File: src/rtl/sin_lut_arbiter.sv
// sin_lut_arbiter
//   Shares one synchronous sine LUT read port between N_REQ phase-accumulator
//   requesters using round-robin request/grant arbitration. Each LUT sample is
//   returned tagged with the index of the requester that asked for it.
//
// Ports:
//   clk        system clock
//   reset_n    asynchronous active-low reset
//   en         1 = issue new grants; 0 = hold off, in-flight reads complete
//   req        per-requester level request
//   addr_in    request addresses, requester i at [i*ADDR_BITS +: ADDR_BITS]
//   gnt        registered one-hot grant pulse
//   lut_rd     registered LUT read strobe
//   lut_addr   registered LUT read address (holds when idle)
//   lut_data   LUT read data, valid LUT_LAT cycles after lut_rd
//   rsp_valid  response strobe, LUT_LAT+1 cycles after the grant cycle
//   rsp_id     requester index owning rsp_data (holds when rsp_valid=0)
//   rsp_data   registered LUT sample (holds when rsp_valid=0)
module sin_lut_arbiter #(
  parameter int N_REQ     = 6,
  parameter int ADDR_BITS = 9,
  parameter int SIG_BITS  = 16,
  parameter int LUT_LAT   = 1
) (
  input  logic                       clk,
  input  logic                       reset_n,
  input  logic                       en,
  input  logic [N_REQ-1:0]           req,
  input  logic [N_REQ*ADDR_BITS-1:0] addr_in,
  output logic [N_REQ-1:0]           gnt,
  output logic                       lut_rd,
  output logic [ADDR_BITS-1:0]       lut_addr,
  input  logic [SIG_BITS-1:0]        lut_data,
  output logic                       rsp_valid,
  output logic [2:0]                 rsp_id,
  output logic [SIG_BITS-1:0]        rsp_data
);

  localparam int IDX_W = (N_REQ > 2) ? $clog2(N_REQ) : 1;
  localparam int PID_W = 3 * LUT_LAT;

  logic [N_REQ-1:0]     gnt_q,       gnt_d;
  logic                 lut_rd_q,    lut_rd_d;
  logic [ADDR_BITS-1:0] lut_addr_q,  lut_addr_d;
  logic [2:0]           ptr_q,       ptr_d;
  logic [LUT_LAT-1:0]   pv_q,        pv_d;
  logic [PID_W-1:0]     pid_q,       pid_d;
  logic                 rsp_valid_q, rsp_valid_d;
  logic [2:0]           rsp_id_q,    rsp_id_d;
  logic [SIG_BITS-1:0]  rsp_data_q,  rsp_data_d;

  logic [N_REQ-1:0]     elig;
  logic                 found;
  logic [IDX_W-1:0]     win;
  logic [IDX_W-1:0]     cand;

  // Round-robin search starting one past the last winner; a requester whose
  // grant is currently showing is masked so a held req re-arbitrates next cycle.
  always_comb begin
    elig  = req & ~gnt_q;
    found = 1'b0;
    win   = '0;
    cand  = '0;
    for (int unsigned k = 1; k <= N_REQ; k++) begin
      cand = IDX_W'((32'(ptr_q) + k) % N_REQ);
      if (!found && elig[cand]) begin
        found = 1'b1;
        win   = cand;
      end
    end
  end

  always_comb begin
    gnt_d      = '0;
    lut_rd_d   = 1'b0;
    lut_addr_d = lut_addr_q;
    ptr_d      = ptr_q;
    if (en && found) begin
      gnt_d[win] = 1'b1;
      lut_rd_d   = 1'b1;
      lut_addr_d = addr_in[win*ADDR_BITS +: ADDR_BITS];
      ptr_d      = 3'(win);
    end
  end

  // Valid/id pipeline tracks the LUT latency. While lut_rd_q is high, ptr_q
  // still holds the index granted in that same cycle, so it serves as the tag.
  always_comb begin
    pv_d        = LUT_LAT'({pv_q, lut_rd_q});
    pid_d       = PID_W'({pid_q, ptr_q});
    rsp_valid_d = pv_q[LUT_LAT-1];
    rsp_id_d    = rsp_id_q;
    rsp_data_d  = rsp_data_q;
    if (pv_q[LUT_LAT-1]) begin
      rsp_id_d   = pid_q[PID_W-1 -: 3];
      rsp_data_d = lut_data;
    end
  end

  always_ff @(posedge clk or negedge reset_n) begin
    if (!reset_n) begin
      gnt_q       <= '0;
      lut_rd_q    <= 1'b0;
      lut_addr_q  <= '0;
      ptr_q       <= 3'(N_REQ - 1);
      pv_q        <= '0;
      pid_q       <= '0;
      rsp_valid_q <= 1'b0;
      rsp_id_q    <= '0;
      rsp_data_q  <= '0;
    end else begin
      gnt_q       <= gnt_d;
      lut_rd_q    <= lut_rd_d;
      lut_addr_q  <= lut_addr_d;
      ptr_q       <= ptr_d;
      pv_q        <= pv_d;
      pid_q       <= pid_d;
      rsp_valid_q <= rsp_valid_d;
      rsp_id_q    <= rsp_id_d;
      rsp_data_q  <= rsp_data_d;
    end
  end

  assign gnt       = gnt_q;
  assign lut_rd    = lut_rd_q;
  assign lut_addr  = lut_addr_q;
  assign rsp_valid = rsp_valid_q;
  assign rsp_id    = rsp_id_q;
  assign rsp_data  = rsp_data_q;

endmodule
File: config.mk
export PLATFORM = ihp-sg13g2
export DESIGN_NAME = sin_lut_arbiter
export DESIGN_NICKNAME = d
export VERILOG_FILES = /design/src/rtl/sin_lut_arbiter.sv
export SDC_FILE = /design/constraint.sdc
export NUM_CORES = 1
export LEC_CHECK = 0
export ABC_AREA = 1
export BUFFER_PORTS_ARGS = -buffer_cell sg13g2_buf_2
export CORE_MARGIN = 20
export CORE_UTILIZATION = 54
export DETAILED_ROUTE_END_ITERATION = 7
export GPL_TIMING_DRIVEN = 0
export MAX_ROUTING_LAYER = Metal4
export PLACE_DENSITY = 0.9
export SLEW_MARGIN = 10
export SYNTH_ARGS = -nofsm -noshare
export SYNTH_HDL_FRONTEND = slang
export SYNTH_SLANG_ARGS = --single-unit
File: constraint.sdc
create_clock -name clk -period 2.7 [get_ports clk]
set_input_delay 0.27 -clock clk [delete_from_list [all_inputs] [get_ports clk]]
set_output_delay 0.27 -clock clk [all_outputs]
set_load 0.03 [all_outputs]
File: ihp-sg13g2_excerpts/config.mk
# Excerpt of ihp-sg13g2/config.mk
# The design's config.mk overrides what is set with ?=.
export DONT_USE_CELLS += \
sg13g2_lgcp_1 \
sg13g2_sighold \
sg13g2_slgcp_1 \
sg13g2_dfrbp_2
export MIN_ROUTING_LAYER    ?= Metal2
export MAX_ROUTING_LAYER    ?= Metal5
File: ihp-sg13g2_excerpts/tech.lef
# Excerpt of ihp-sg13g2/lef/sg13g2_tech.lef
LAYER Metal1
  TYPE ROUTING ;
  DIRECTION HORIZONTAL ;
  PITCH 0.42 ;
  WIDTH 0.16 ;
END Metal1
LAYER Metal2
  TYPE ROUTING ;
  DIRECTION VERTICAL ;
  PITCH 0.48 ;
  WIDTH 0.20 ;
END Metal2
LAYER Metal3
  TYPE ROUTING ;
  DIRECTION HORIZONTAL ;
  PITCH 0.42 ;
  WIDTH 0.20 ;
END Metal3
LAYER Metal4
  TYPE ROUTING ;
  DIRECTION VERTICAL ;
  PITCH 0.48 ;
  WIDTH 0.20 ;
END Metal4
LAYER Metal5
  TYPE ROUTING ;
  DIRECTION HORIZONTAL ;
  PITCH 0.42 ;
  WIDTH 0.20 ;
END Metal5
# Excerpt of ihp-sg13g2/lef/sg13g2_stdcell.lef
SITE CoreSite
  CLASS CORE ;
  SIZE 0.48 BY 3.78 ;
END CoreSite
File: ihp-sg13g2_excerpts/setRC.tcl
# Excerpt of ihp-sg13g2/setRC.tcl
# Resistance in kohm and capacitance in pF, per um of wire. Final timing uses extracted values instead.
set_layer_rc -layer Metal2 -resistance 2.53519E-03 -capacitance 1.69121E-04
set_layer_rc -layer Metal3 -resistance 1.54329E-03 -capacitance 1.82832E-04
set_layer_rc -layer Metal4 -resistance 6.31424E-04 -capacitance 1.66454E-04
set_layer_rc -layer Metal5 -resistance 6.84051E-04 -capacitance 8.57431E-05
set_wire_rc -signal -resistance 2.07259E-03 -capacitance 1.73072E-04
set_wire_rc -clock -resistance 2.48603E-03 -capacitance 1.44812E-04
File: ihp-sg13g2_excerpts/cells.lib
/* Excerpt of the cell library that the flow read, with its values unchanged. It holds, for a
   selection of cell families, the type with the most instances after synthesis of the first run.
   Some cells of the worst setup path after synthesis of the first run are included. Delay tables
   are given for some arcs of that path. The other tables are samples, cut to their first index
   points. Other cells, attributes and tables are omitted. */
/* ihp-sg13g2/lib/sg13g2_stdcell_typ_1p20V_25C.lib */
library (sg13g2_stdcell_typ_1p20V_25C) {
  delay_model : table_lookup;
  capacitive_load_unit (1,pf);
  leakage_power_unit : "1pW";
  time_unit : "1ns";
  voltage_unit : "1V";
  nom_temperature : 25;
  nom_voltage : 1.2;
  operating_conditions (sg13g2_stdcell_typ_1p20V_25C) {
    process : 1;
    temperature : 25;
    voltage : 1.2;
  }
  power_lut_template (POWER_7x7ds1) {
    variable_1 : input_transition_time;
    variable_2 : total_output_net_capacitance;
  }
  lu_table_template (TIMING_DELAY_7x7ds1) {
    variable_1 : input_net_transition;
    variable_2 : total_output_net_capacitance;
  }
  power_lut_template (passive_POWER_7x1ds1) {
    variable_1 : input_transition_time;
  }
  cell (sg13g2_a21oi_1) {
    area : 9.072;
    cell_leakage_power : 114.477;
    pin (Y) {
      direction : "output";
      function : "!((A1*A2)+B1)";
      max_capacitance : 0.3;
    }
    pin (A1) {
      direction : "input";
      capacitance : 0.00301392;
    }
    pin (A2) {
      direction : "input";
      capacitance : 0.00304949;
    }
    pin (B1) {
      direction : "input";
      capacitance : 0.00287829;
    }
  }
  cell (sg13g2_dfrbpq_1) {
    area : 48.9888;
    cell_leakage_power : 510.516;
    pin (Q) {
      direction : "output";
      function : "IQ";
      max_capacitance : 0.3;
    }
    pin (CLK) {
      direction : "input";
      capacitance : 0.00276968;
      internal_power () {
        rise_power (passive_POWER_7x1ds1) {
          index_1 ("0.0186, 0.0966");
          values ( \
            "0.0110468, 0.0106605" \
          );
        }
      }
    }
    pin (D) {
      direction : "input";
      capacitance : 0.00141962;
    }
    pin (RESET_B) {
      direction : "input";
      capacitance : 0.00508666;
    }
    ff (IQ,IQN) {
      clear : "RESET_B'";
      clocked_on : "CLK";
      next_state : "D";
    }
  }
  cell (sg13g2_mux2_1) {
    area : 18.144;
    cell_leakage_power : 246.339;
    pin (X) {
      direction : "output";
      function : "(!S*A0)+(S*A1)";
      max_capacitance : 0.3;
    }
    pin (A0) {
      direction : "input";
      capacitance : 0.00278055;
    }
    pin (A1) {
      direction : "input";
      capacitance : 0.00288461;
    }
    pin (S) {
      direction : "input";
      capacitance : 0.00505031;
    }
  }
  cell (sg13g2_nand2_1) {
    area : 7.2576;
    cell_leakage_power : 81.2456;
    pin (Y) {
      direction : "output";
      function : "!(A*B)";
      max_capacitance : 0.3;
      internal_power () {
        related_pin : "B";
        rise_power (POWER_7x7ds1) {
          index_1 ("0.0186, 0.0966, 0.174");
          index_2 ("0.001, 0.0234");
          values ( \
            "0.00191815, 0.00206323", \
            "0.00176814, 0.00192937", \
            "0.00188254, 0.00186873" \
          );
        }
      }
    }
    pin (A) {
      direction : "input";
      capacitance : 0.00288593;
    }
    pin (B) {
      direction : "input";
      capacitance : 0.00297812;
    }
  }
  cell (sg13g2_nand3_1) {
    area : 9.072;
    pin (Y) {
      direction : "output";
      function : "!(A*B*C)";
      max_capacitance : 0.3;
      timing () {
        related_pin : "C";
        timing_sense : negative_unate;
        timing_type : combinational;
        cell_fall (TIMING_DELAY_7x7ds1) {
          index_1 ("0.0186, 0.0966, 0.174, 0.3294, 0.6408, 1.263, 2.5074");
          index_2 ("0.001, 0.0234, 0.039, 0.0648, 0.108, 0.18, 0.3");
          values ( \
            "0.0571511, 0.192513, 0.285443, 0.439264, 0.696317, 1.12471, 1.839", \
            "0.0828929, 0.223763, 0.317191, 0.471129, 0.728545, 1.15743, 1.87152", \
            "0.099889, 0.250183, 0.344842, 0.499122, 0.756678, 1.18554, 1.8998", \
            "0.123249, 0.295429, 0.395541, 0.55316, 0.811579, 1.24064, 1.95658", \
            "0.153729, 0.37037, 0.482429, 0.65214, 0.919915, 1.35218, 2.06685", \
            "0.191117, 0.4857, 0.621321, 0.817591, 1.11162, 1.56554, 2.29138", \
            "0.248953, 0.650458, 0.832689, 1.07665, 1.42319, 1.93123, 2.70611" \
          );
        }
      }
    }
    pin (A) {
      direction : "input";
      capacitance : 0.00287977;
    }
    pin (B) {
      direction : "input";
      capacitance : 0.00300949;
    }
    pin (C) {
      direction : "input";
      capacitance : 0.00297917;
    }
  }
  cell (sg13g2_nor2_1) {
    area : 7.2576;
    cell_leakage_power : 82.9235;
    pin (Y) {
      direction : "output";
      function : "!(A+B)";
      max_capacitance : 0.3;
    }
    pin (A) {
      direction : "input";
      capacitance : 0.00304068;
    }
    pin (B) {
      direction : "input";
      capacitance : 0.00291906;
    }
  }
  cell (sg13g2_nor2b_1) {
    area : 9.072;
    pin (Y) {
      direction : "output";
      function : "!(A+!B_N)";
      max_capacitance : 0.3;
      timing () {
        related_pin : "B_N";
        timing_sense : positive_unate;
        timing_type : combinational;
        cell_fall (TIMING_DELAY_7x7ds1) {
          index_1 ("0.0186, 0.0966, 0.174, 0.3294, 0.6408, 1.263, 2.5074");
          index_2 ("0.001, 0.0234, 0.039, 0.0648, 0.108, 0.18, 0.3");
          values ( \
            "0.0589287, 0.112919, 0.147915, 0.205441, 0.3015, 0.46138, 0.72774", \
            "0.0923238, 0.147495, 0.182569, 0.240117, 0.336242, 0.49602, 0.762228", \
            "0.113054, 0.169206, 0.204346, 0.261917, 0.358008, 0.517771, 0.78403", \
            "0.141796, 0.200574, 0.23575, 0.293502, 0.38953, 0.549345, 0.81555", \
            "0.180153, 0.243676, 0.279303, 0.336598, 0.432651, 0.592597, 0.858562", \
            "0.227179, 0.300972, 0.337455, 0.394904, 0.490573, 0.650177, 0.915576", \
            "0.280666, 0.371576, 0.412031, 0.471462, 0.567971, 0.728887, 0.994759" \
          );
        }
      }
    }
    pin (A) {
      direction : "input";
      capacitance : 0.00292348;
    }
    pin (B_N) {
      direction : "input";
      capacitance : 0.00226593;
    }
  }
}
After elaboration in Yosys (flattened, before gate mapping)
Cells that the tools add are included.
{"block": "op_classes", "addsub": 6, "multipliers": 1, "div_mod_pow": 6, "order_cmp": 8, "shift": 1, "muxes": 28, "bitwise_logic": 2, "reduce_logical": 12}
{"op": "modulo 32 x 3 -> 32 bit (second input constant)", "count": 6}
{"op": "indexed part select 54 x 8 -> 9 bit", "count": 1}
{"op": "< comparator 3 x 4 -> 1 bit (second input constant)", "count": 7}
{"op": "binary-select mux 1 bit (select 3 bit)", "count": 6}
{"op": "2-to-1 mux 3 bit", "count": 6}
{"op": "2-to-1 mux 1 bit", "count": 14}
{"op": "adder 3 x 3 -> 4 bit (second input constant)", "count": 3}
{"op": "adder 3 x 2 -> 4 bit (second input constant)", "count": 2}
{"op": "logical AND 1 bit", "count": 7}
{"op": "multiplier 3 x 4 -> 7 bit (second input constant)", "count": 1}
{"op": "bitwise AND 6 bit", "count": 1}
{"op": "2-to-1 mux 6 bit", "count": 1}
{"op": "inverter 6 bit", "count": 1}
{"op": "zero test 1 bit", "count": 5}
{"op": "adder 3 x 1 -> 4 bit (second input constant)", "count": 1}
{"op": "demux 1 bit (select 3 bit)", "count": 1}
{"op": ">= comparator 3 x 1 -> 1 bit (second input constant)", "count": 1}
{"block": "word_totals", "ff_bits": 43, "inputBits": 79, "output_inout_bits": 36, "elab_cells": 73}

Depth between registers and ports, before layout
Gate-level depths: netlist of the first run.
{"block": "depth", "depth_word": 25, "ltp_mapped": 20, "depth_no_buf": 19}

Worst setup path before layout of the first run
No wires, ideal clock.
{"block": "synth_timing", "path_type": "input -> register", "startpoint": "input port req[3]", "endpoint": "register lut_addr_q[8] (netlist: lut_addr[8])", "setup_ns": 0.117, "t_arrival_ns": 1.610, "required_ns": 2.583, "setup_slack_ns": 0.973, "stages": 15, "n_path_buf": 1, "path_cell_list": "nor2b_1 -> nand2_1 -> nand2_1 -> nand2_2 -> nor2b_2 -> nand3_1 -> nor3_2 -> nand3_1 -> a21oi_2 -> buf_8 -> nand3_1 -> nor2b_1 -> nand2_1 -> nand2_1 -> nand2_1"}
{"block": "synth_between", "elab_chain_cells": 21, "elab_cells_between_ends": 38, "classes_between": "1 x mul; 1 x shift; 24 x mux; 1 x bitwise; 11 x reduce/logical"}
{"item": "start: declaration", "line": "28", "source": "input logic [N_REQ-1:0] req,"}
{"item": "bitwise AND 6 bit (*)", "line": "60", "source": "elig = req & ~gnt_q;"}
{"item": "binary-select mux 1 bit (select 3 bit)", "line": "66", "source": "if (!found && elig[cand]) begin"}
{"item": "2-to-1 mux 1 bit (not written as such)", "line": "66"}
{"item": "2-to-1 mux 1 bit", "line": "66"}
{"item": "zero test 1 bit", "line": "66"}
{"item": "logical AND 1 bit", "line": "66"}
{"item": "2-to-1 mux 1 bit", "line": "66"}
{"item": "zero test 1 bit", "line": "66"}
{"item": "[5 not listed]"}
{"item": "zero test 1 bit", "line": "66"}
{"item": "logical AND 1 bit", "line": "66"}
{"item": "2-to-1 mux 1 bit", "line": "66"}
{"item": "zero test 1 bit", "line": "66"}
{"item": "logical AND 1 bit", "line": "66"}
{"item": "2-to-1 mux 3 bit", "line": "66"}
{"item": "multiplier 3 x 4 -> 7 bit", "line": "81", "source": "lut_addr_d = addr_in[win*ADDR_BITS +: ADDR_BITS];"}
{"item": "indexed part select 54 x 8 -> 9 bit", "line": "81"}
{"item": "end signal: assignment", "line": "114", "source": "lut_addr_q <= lut_addr_d;"}
{"item": "end: declaration", "line": "44", "source": "logic [ADDR_BITS-1:0] lut_addr_q, lut_addr_d;"}
Mark *: on every way between the ends. The rest lies on a longest branch, timed or not. The select of a mux whose other input is x is not followed.
A chain may end at the register's enable or synchronous reset.

Worst setup path in the final report of the first run
{"block": "layout_timing", "startpoint": "register ptr_q[0] (netlist: pid_d[0])", "endpoint": "register lut_addr_q[7] (netlist: lut_addr[7])"}
{"block": "layout_between", "elab_chain_cells": 22, "elab_cells_between_ends": 49, "classes_between": "6 x add/sub; 1 x mul; 6 x div; 1 x shift; 24 x mux; 11 x reduce/logical"}
{"item": "start: declaration", "line": "45", "source": "logic [2:0] ptr_q, ptr_d;"}
{"item": "start signal: assignment", "line": "105", "source": "ptr_q <= 3'(N_REQ - 1);"}
{"item": "start signal: assignment", "line": "115", "source": "ptr_q <= ptr_d;"}
{"item": "adder 3 x 1 -> 4 bit", "line": "65", "source": "cand = IDX_W'((32'(ptr_q) + k) % N_REQ);"}
{"item": "modulo 32 x 3 -> 32 bit", "line": "65"}
{"item": "binary-select mux 1 bit (select 3 bit)", "line": "66"}
{"item": "2-to-1 mux 1 bit (not written as such)", "line": "66"}
{"item": "2-to-1 mux 1 bit", "line": "66"}
{"item": "zero test 1 bit", "line": "66"}
{"item": "logical AND 1 bit", "line": "66"}
{"item": "2-to-1 mux 1 bit", "line": "66"}
{"item": "[6 not listed]"}
{"item": "zero test 1 bit", "line": "66"}
{"item": "logical AND 1 bit", "line": "66"}
{"item": "2-to-1 mux 1 bit", "line": "66"}
{"item": "zero test 1 bit", "line": "66"}
{"item": "logical AND 1 bit", "line": "66"}
{"item": "2-to-1 mux 3 bit", "line": "66"}
{"item": "multiplier 3 x 4 -> 7 bit", "line": "81"}
{"item": "indexed part select 54 x 8 -> 9 bit", "line": "81"}
Several ways; a longest one is shown, not always the timed one. The select of a mux whose other input is x is not followed.

The excerpt's cells in the synthesized netlist of the first run
{"lib_cell": "nand2_1", "count": 95, "area_um2": 689.5}
{"lib_cell": "dfrbpq_1", "count": 43, "area_um2": 2106.5}
{"lib_cell": "nand3_1", "count": 40, "area_um2": 362.9}
{"lib_cell": "a21oi_1", "count": 21, "area_um2": 190.5}
{"lib_cell": "mux2_1", "count": 19, "area_um2": 344.7}
{"lib_cell": "nor2_1", "count": 16, "area_um2": 116.1}
{"lib_cell": "nor2b_1", "count": 11, "area_um2": 99.8}
{"lib_cell": "types not in the excerpt (17)", "count": 84, "area_um2": 827.4}
{"lib_cell": "all cells", "count": 329, "area_um2": 4737.4}

Slew, load and delay along the worst setup path after synthesis of the first run
No wires, ideal clock.
{"block": "synth_launch", "path_type": "input -> register", "input_arrival_ns": 0.2700}
{"lib_cell": "nor2b_1", "arc": "B_N to Y", "edges": "fall to fall", "in_slew_ns": 0.0000, "fanout": 2, "load_pF": 0.0087, "arc_delay_ns": 0.0695, "out_arrival_ns": 0.3395}
{"lib_cell": "nand2_1", "arc": "A to Y", "edges": "fall to rise", "in_slew_ns": 0.0566, "fanout": 1, "load_pF": 0.0029, "arc_delay_ns": 0.0394, "out_arrival_ns": 0.3788}
{"lib_cell": "nand2_1", "arc": "A to Y", "edges": "rise to fall", "in_slew_ns": 0.0301, "fanout": 3, "load_pF": 0.0112, "arc_delay_ns": 0.0775, "out_arrival_ns": 0.4564}
{"lib_cell": "nand2_2", "arc": "A to Y", "edges": "fall to rise", "in_slew_ns": 0.0756, "fanout": 2, "load_pF": 0.0056, "arc_delay_ns": 0.0425, "out_arrival_ns": 0.4988}
{"lib_cell": "nor2b_2", "arc": "B_N to Y", "edges": "rise to rise", "in_slew_ns": 0.0332, "fanout": 2, "load_pF": 0.0062, "arc_delay_ns": 0.1011, "out_arrival_ns": 0.6000}
{"lib_cell": "nand3_1", "arc": "B to Y", "edges": "rise to fall", "in_slew_ns": 0.0467, "fanout": 4, "load_pF": 0.0139, "arc_delay_ns": 0.1423, "out_arrival_ns": 0.7422}
{"lib_cell": "nor3_2", "arc": "C to Y", "edges": "fall to rise", "in_slew_ns": 0.1386, "fanout": 4, "load_pF": 0.0117, "arc_delay_ns": 0.1290, "out_arrival_ns": 0.8713}
{"lib_cell": "nand3_1", "arc": "A to Y", "edges": "rise to fall", "in_slew_ns": 0.1242, "fanout": 3, "load_pF": 0.0116, "arc_delay_ns": 0.1480, "out_arrival_ns": 1.0193}
{"lib_cell": "a21oi_2", "arc": "A1 to Y", "edges": "fall to rise", "in_slew_ns": 0.1308, "fanout": 10, "load_pF": 0.0422, "arc_delay_ns": 0.2079, "out_arrival_ns": 1.2272}
{"lib_cell": "buf_8", "arc": "A to X", "edges": "rise to rise", "in_slew_ns": 0.1986, "fanout": 10, "load_pF": 0.0314, "arc_delay_ns": 0.1364, "out_arrival_ns": 1.3636}
{"lib_cell": "nand3_1", "arc": "C to Y", "edges": "rise to fall", "in_slew_ns": 0.0372, "fanout": 1, "load_pF": 0.0022, "arc_delay_ns": 0.0708, "out_arrival_ns": 1.4344}
{"lib_cell": "nor2b_1", "arc": "B_N to Y", "edges": "fall to fall", "in_slew_ns": 0.0460, "fanout": 1, "load_pF": 0.0028, "arc_delay_ns": 0.0751, "out_arrival_ns": 1.5095}
{"lib_cell": "nand2_1", "arc": "A to Y", "edges": "fall to rise", "in_slew_ns": 0.0241, "fanout": 1, "load_pF": 0.0029, "arc_delay_ns": 0.0298, "out_arrival_ns": 1.5394}
{"lib_cell": "nand2_1", "arc": "A to Y", "edges": "rise to fall", "in_slew_ns": 0.0322, "fanout": 1, "load_pF": 0.0028, "arc_delay_ns": 0.0421, "out_arrival_ns": 1.5815}
{"lib_cell": "nand2_1", "arc": "A to Y", "edges": "fall to rise", "in_slew_ns": 0.0338, "fanout": 1, "load_pF": 0.0014, "arc_delay_ns": 0.0281, "out_arrival_ns": 1.6095}
{"block": "synth_capture", "t_arrival_ns": 1.6095, "required_ns": 2.5825, "setup_slack_ns": 0.9730}

==> results of run 1 <==
## cell usage in the layout (no fill, tap or decap), drive strengths merged
| master | count |
|---|---|
| buf | 163 |
| nand2 | 100 |
| nand4 | 3 |
| nand2b | 19 |
| nor3 | 8 |
| a21oi | 23 |
| nor2b | 12 |
| nand3 | 40 |
| dfrbpq | 43 |
| mux2 | 19 |
| o21ai | 6 |
| inv | 23 |
| nand3b | 3 |
| nor2 | 21 |
## registers in the layout, summed over array words and instances (netlist names)
name / cells
rsp_valid: 1
pv_q: 1
lut_addr: 9
rsp_id: 3
lut_rd: 1
pid_q: 3
rsp_data: 16
pid_d: 3
gnt: 6
## through the flow
| stage | util, % | cell area, um^2 | worst slack, ps | std cells |
|---|---|---|---|---|
| floorplan | - | 4740 | 973 | 329 |
| global placement | 68.3 | 5770 | 700 | 443 |
| detailed placement | 70.4 | 5950 | 262 | 467 |
| CTS | 72.3 | 6100 | 250 | 481 |
| global route | 72.5 | 6130 | 28.3 | 483 |
| finish | 72.5 | 6130 | 233 | 483 |
## per-layer routing
| metal | vias up | part of all wire [%] | GRT usage (%) |
|---|---|---|---|
| Metal5 | - | 0 | - |
| Metal4 | 0 | 2.9 | 0.215 |
| Metal3 | 63 | 47 | 15.0 |
| Metal2 | 1199 | 50 | 22.3 |
| Metal1 | 1416 | - | - |
## worst register-to-register path, delay by kind of cell (launching register included)
kind	cells	stage delay [ps]
AOI/OAI and AO/OA	1	80
and+or+nand+nor	13	1090
buffers and inverters	7	960
DFF	1	220
## logic make-up after synthesis
family	count (synthesis)	synth area share (%)
AND/OR/NAND/NOR	206	36.2
flip-flops	43	44.5
buffers and inverters	32	6.32
AO/OA/AOI/OAI	29	5.78
multiplexers	19	7.28
## layout make-up
type	count	share of cell area, %
multi-input cells	254	38.2
plain buffers	14	2.99
clock buffers	9	2.13
inverters	18	1.90
flip-flops and latches	43	34.4
clock inverters	5	0.444
repair buffers	140	20.0
## worst paths after layout
path | start | endpoint | slack (ps)
worst min-delay path | pv_q | rsp_valid | 220
max in group asynchronous | reset_n | lut_addr[7] | 1790
worst max register to register | pid_d[0] | lut_addr[7] | 230
worst min register to register | pv_q | rsp_valid | 220
worst max-delay path | pid_d[0] | lut_addr[7] | 230
min in group asynchronous | reset_n | rsp_data[6] | 370
## what timing repair did
item / in CTS / in global routing
setup buffers: 0 / 1
setup endpoints to repair: 0 / 6
resized for setup: 0 / 1
==> results.py, run 1 <==
metrics = {
    "detailed_routing": {
        "routed_wl_um": 12000,
        "dr.pass1.iters": 4,
        "metal2Wirelength_um": 6030,
        "drc": 0,
        "drt_iter0_markers": 138,
        "detail_route.wl_per_cell_um": 24.8,
        "wl_metal3_um": 5630,
        "vias_per_cell": 5.54,
        "vias": 2678,
        "dr_wl_metal4_um": 344,
        "drt.antenna.violating_nets": 0,
    },
    "finish": {
        "drive_above_1_share_pct": 31.3,
        "diodes": 0,
        "area_growth_syn_to_layout_pct": 29.3,
        "multi_input_area_um2": 2340,
        "n_fill_cell": 419,
        "ff_latch_area_um2": 2110,
        "finalNetCount": 559,
    },
    "critical_path": {
        "cp.arrival_ps": 2580,
        "crit_chain": "buf_8, buf_1, nor3_1, a21oi_2, nand2_1, nand3_1, nand3_1, buf_1, nor3_2, nor2_1, nand2_1, nand2b_1, buf_4, buf_1, buf_4, buf_1, nand3_1, nor2b_1, nand2_1, nand2_1, nand2_1",
        "critical-path-max-stage-delay_ps": 220,
        "critPathMaxFanout": 8,
        "startpoint_type": "flop",
        "ff2ff_path_depth": 21,
        "crit_slowest_cell": "dfrbpq_1",
        "crit_top_cell": "nand2_1",
        "worstPathRequired_ps": 2810,
        "cp_num_buf_inv": 7,
        "path_class": "reg -> reg",
        "critPathTopFamily": "simple AND/OR/NAND/NOR gates",
        "path_depth": 21,
        "crit_path_end_kind": "flop",
    },
    "clock_tree": {
        "cts_hold_buf": 0,
        "htreeDepth": 3,
        "cts_tree": "done",
        "cts_buffers": 9,
        "cts_buffer_depth": 2,
        "clkSlewWorstSetupHoldPaths_ps": 50,
        "cts.sinks": 43,
        "root_buffer": "buf_4",
        "insertion_delay_ps": 230,
    },
    "timing": {
        "finalCriticalPeriod_ps": 2470,
        "holdWs_ps": 218,
        "hold_viol_final": 0,
        "finClkSkew_ps": 5.40,
        "tightest_slew_ps": 269,
        "setup_viol": 0,
        "rsz0062_at_grt": "no",
        "fin_tns_setup_ps": 0,
        "slew-limit-headroom_pct": 89.3,
        "fmax_ghz": 0.405,
        "maxSlewViolCount": 0,
        "drv_fanout": 0,
        "period_share_pct": 91.4,
    },
    "floorplanning": {
        "dieWidth_um": 134,
        "start_util_pct": 56.1,
        "die_h_um": 134,
        "n_tap_cell": 0,
        "dieArea_um2": 17900,
        "rows": 24,
        "ios": 115,
        "core_um2": 8450,
    },
    "worst_hold_path": {
        "min_path_cells": 0,
        "min_path_type": "reg -> reg",
    },
    "yosys": {
        "syn_area_um2": 4740,
        "seq_area_frac_synth_pct": 44.5,
        "synth-main-ff-cell": "dfrbpq_1",
        "syn_inst": 329,
        "syn_avg_cell_area_um2": 14.4,
        "syn-num-nets": 408,
        "synth-seq-cells": 43,
        "yosys_warnings": 1,
        "yosysMostFrequentCell": "nand2_1",
        "synth_largest_area_cell": "dfrbpq_1",
        "synth_top_area_share_pct": 44.5,
        "synthTopCellsByArea": "dfrbpq_1 44%, nand2_1 15%, nand3_1 7.7%",
        "synth_top_cells_by_count": "95 x nand2_1, 43 x dfrbpq_1, 40 x nand3_1",
        "yosys.cell_types.count": 24,
    },
    "status": {
        "status": "complete, no violations",
    },
    "placement": {
        "hpwl_um": 10200,
        "place_congestion": 0.774,
        "io_buffers": 114,
    },
    "grt": {
        "grt_max_degree": 11,
        "overflow": 0,
        "grt_pass1_vias": 2766,
        "grt_pass1_wl_um": 17800,
        "grt_usage_pct": 12.8,
        "antenna_found_initial": 0,
    },
    "job": {
        "maxCapViolCount": 0,
    },
}
Power of run 1 is not shown: default switching activity piles up to over one toggle a cycle in this logic, so the estimate is an artifact.
==> run 2: changes to the inputs <==
--- a/config.mk
+++ b/config.mk
@@ -8,11 +8,12 @@
 export ABC_AREA = 1
 export BUFFER_PORTS_ARGS = -buffer_cell sg13g2_buf_2
 export CORE_MARGIN = 20
-export CORE_UTILIZATION = 54
+export CORE_UTILIZATION = 45
 export DETAILED_ROUTE_END_ITERATION = 7
 export GPL_TIMING_DRIVEN = 0
+export HOLD_SLACK_MARGIN = 0.08
 export MAX_ROUTING_LAYER = Metal4
-export PLACE_DENSITY = 0.9
+export PLACE_DENSITY = 0.77
 export SLEW_MARGIN = 10
 export SYNTH_ARGS = -nofsm -noshare
 export SYNTH_HDL_FRONTEND = slang
==> run 2 against run 1 <==
Net effect: non-clock buffer count increased by 4; register-to-register slack got worse by 30 ps; routed wire length increased by 2.2%; critical endpoint is now lut_addr[8].
==> results.py, run 2 (same netlist as run 1, synthesis figures left out) <==
metrics = {
    "clock_tree": {
        "cts_buffer_depth": 2,
        "cts_buffers": 9,
        "htreeDepth": 3,
        "clkSlewWorstSetupHoldPaths_ps": 40,
        "cts_tree": "done",
        "cts.sinks": 43,
        "root_buffer": "buf_4",
        "insertion_delay_ps": 220,
    },
    "job": {
        "maxCapViolCount": 0,
    },
    "finish": {
        "final_common_cell": "buf_2",
        "drive_above_1_share_pct": 31.4,
        "area_growth_syn_to_layout_pct": 30.0,
        "final_util_pct": 61.3,
        "diodes": 0,
        "n_fill_cell": 577,
        "final_cell_mix": "117 x buf_2, 95 x nand2_1, 43 x dfrbpq_1",
        "finalNetCount": 563,
        "final_area_um2": 6160,
        "largest_register_ffs": 16,
    },
    "floorplanning": {
        "core_um2": 10000,
        "n_tap_cell": 0,
        "dieWidth_um": 143,
        "die_h_um": 143,
        "dieArea_um2": 20300,
        "ios": 115,
        "rows": 26,
        "start_util_pct": 47.1,
    },
    "timing": {
        "hold_viol_final": 0,
        "period_share_pct": 92.5,
        "slew-limit-headroom_pct": 88.8,
        "maxSlewViolCount": 0,
        "rsz0062_at_grt": "no",
        "finClkSkew_ps": 7.23,
        "tightest_slew_ps": 282,
        "holdWs_ps": 203,
        "fmax_ghz": 0.401,
        "drv_fanout": 0,
        "setup_viol": 0,
        "fin_tns_setup_ps": 0,
        "finalCriticalPeriod_ps": 2500,
    },
    "detailed_routing": {
        "routed_wl_um": 12300,
        "drc": 0,
        "dr.pass1.iters": 4,
        "metal2Wirelength_um": 5960,
        "vias": 2760,
        "drt_iter0_markers": 151,
        "detail_route.wl_per_cell_um": 25.2,
        "dr_wl_metal4_um": 328,
        "drt.antenna.violating_nets": 0,
        "wl_metal3_um": 5980,
        "vias_per_cell": 5.67,
    },
    "critical_path": {
        "startpoint_type": "flop",
        "worstPathRequired_ps": 2800,
        "critical-path-max-stage-delay_ps": 230,
        "crit_chain": "buf_8, buf_1, nor3_1, a21oi_2, nand2_1, nand3_1, nand3_1, nor3_2, nand3_1, buf_1, a21oi_2, buf_2, buf_8, buf_1, nand3_1, nor2b_1, nand2_1, nand2_1, nand2_1",
        "crit_path_end_kind": "flop",
        "cp.arrival_ps": 2600,
        "crit_slowest_cell": "dfrbpq_1",
        "ff2ff_path_depth": 19,
        "path_class": "reg -> reg",
        "critPathMaxFanout": 8,
    },
    "grt": {
        "grt_pass1_wl_um": 18200,
        "grt_max_degree": 9,
        "grt_pass1_vias": 2759,
        "antenna_found_initial": 0,
        "grt_usage_pct": 11.3,
        "overflow": 0,
    },
    "placement": {
        "hpwl_um": 10400,
        "dpl-instance-area_um2": 5950,
        "io_buffers": 114,
        "place_congestion": 0.769,
    },
    "status": {
        "status": "complete, no violations",
    },
    "worst_hold_path": {
        "min_path_cells": 0,
        "min_path_type": "reg -> reg",
    },
}
==> run 2: worst paths after layout <==
kind / start / endpoint / slack [ps]
setup / recovery: pid_d[0] / lut_addr[8] / 200
hold / removal: pv_q / rsp_valid / 200
setup reg to reg: pid_d[0] / lut_addr[8] / 200
hold reg to reg: pv_q / rsp_valid / 200
max in group asynchronous: reset_n / lut_addr[4] / 1960
min in group asynchronous: reset_n / pid_d[1] / 440
==> run 2: routing by layer <==
layer | GRT usage [%] | part of all wire (%)
Metal4 | 0 | 2.7
Metal2 | 19.3 | 49
Metal5 | - | 0
Metal3 | 13.7 | 49
==> run 2: metrics by stage <==
stage | instances | worst slack (ps)
after floorplan | 329 | 973
after global placement | 443 | 681
after detailed placement | 468 | 262
after CTS | 482 | 239
after global routing | 487 | 7.93
final | 487 | 204
==> run 2: final cells by class <==
type | count | area [um^2] | area share [%]
plain buffers | 14 | 183 | 2.98
inverters | 18 | 116 | 1.89
multi-input cells | 254 | 2340 | 38.0
clock buffers | 9 | 131 | 2.12
repair buffers | 144 | 1260 | 20.4
clock inverters | 5 | 27.2 | 0.442
flip-flops and latches | 43 | 2110 | 34.2
==> run 2: repair_timing <==
action / in CTS / in global routing
hold buffers: 0 / 0
setup endpoints to repair: 0 / 9
setup buffers: 0 / 5
gates resized for setup: 0 / 3
==> run 2: critical path, delay by kind of cell (launching register included) <==
family          cells  cell delay (ps)
simple gates       11             1130
buf+inv             6              800
compound gates      2              220
flops               1              230
Power of run 2 is left out for the same reason.
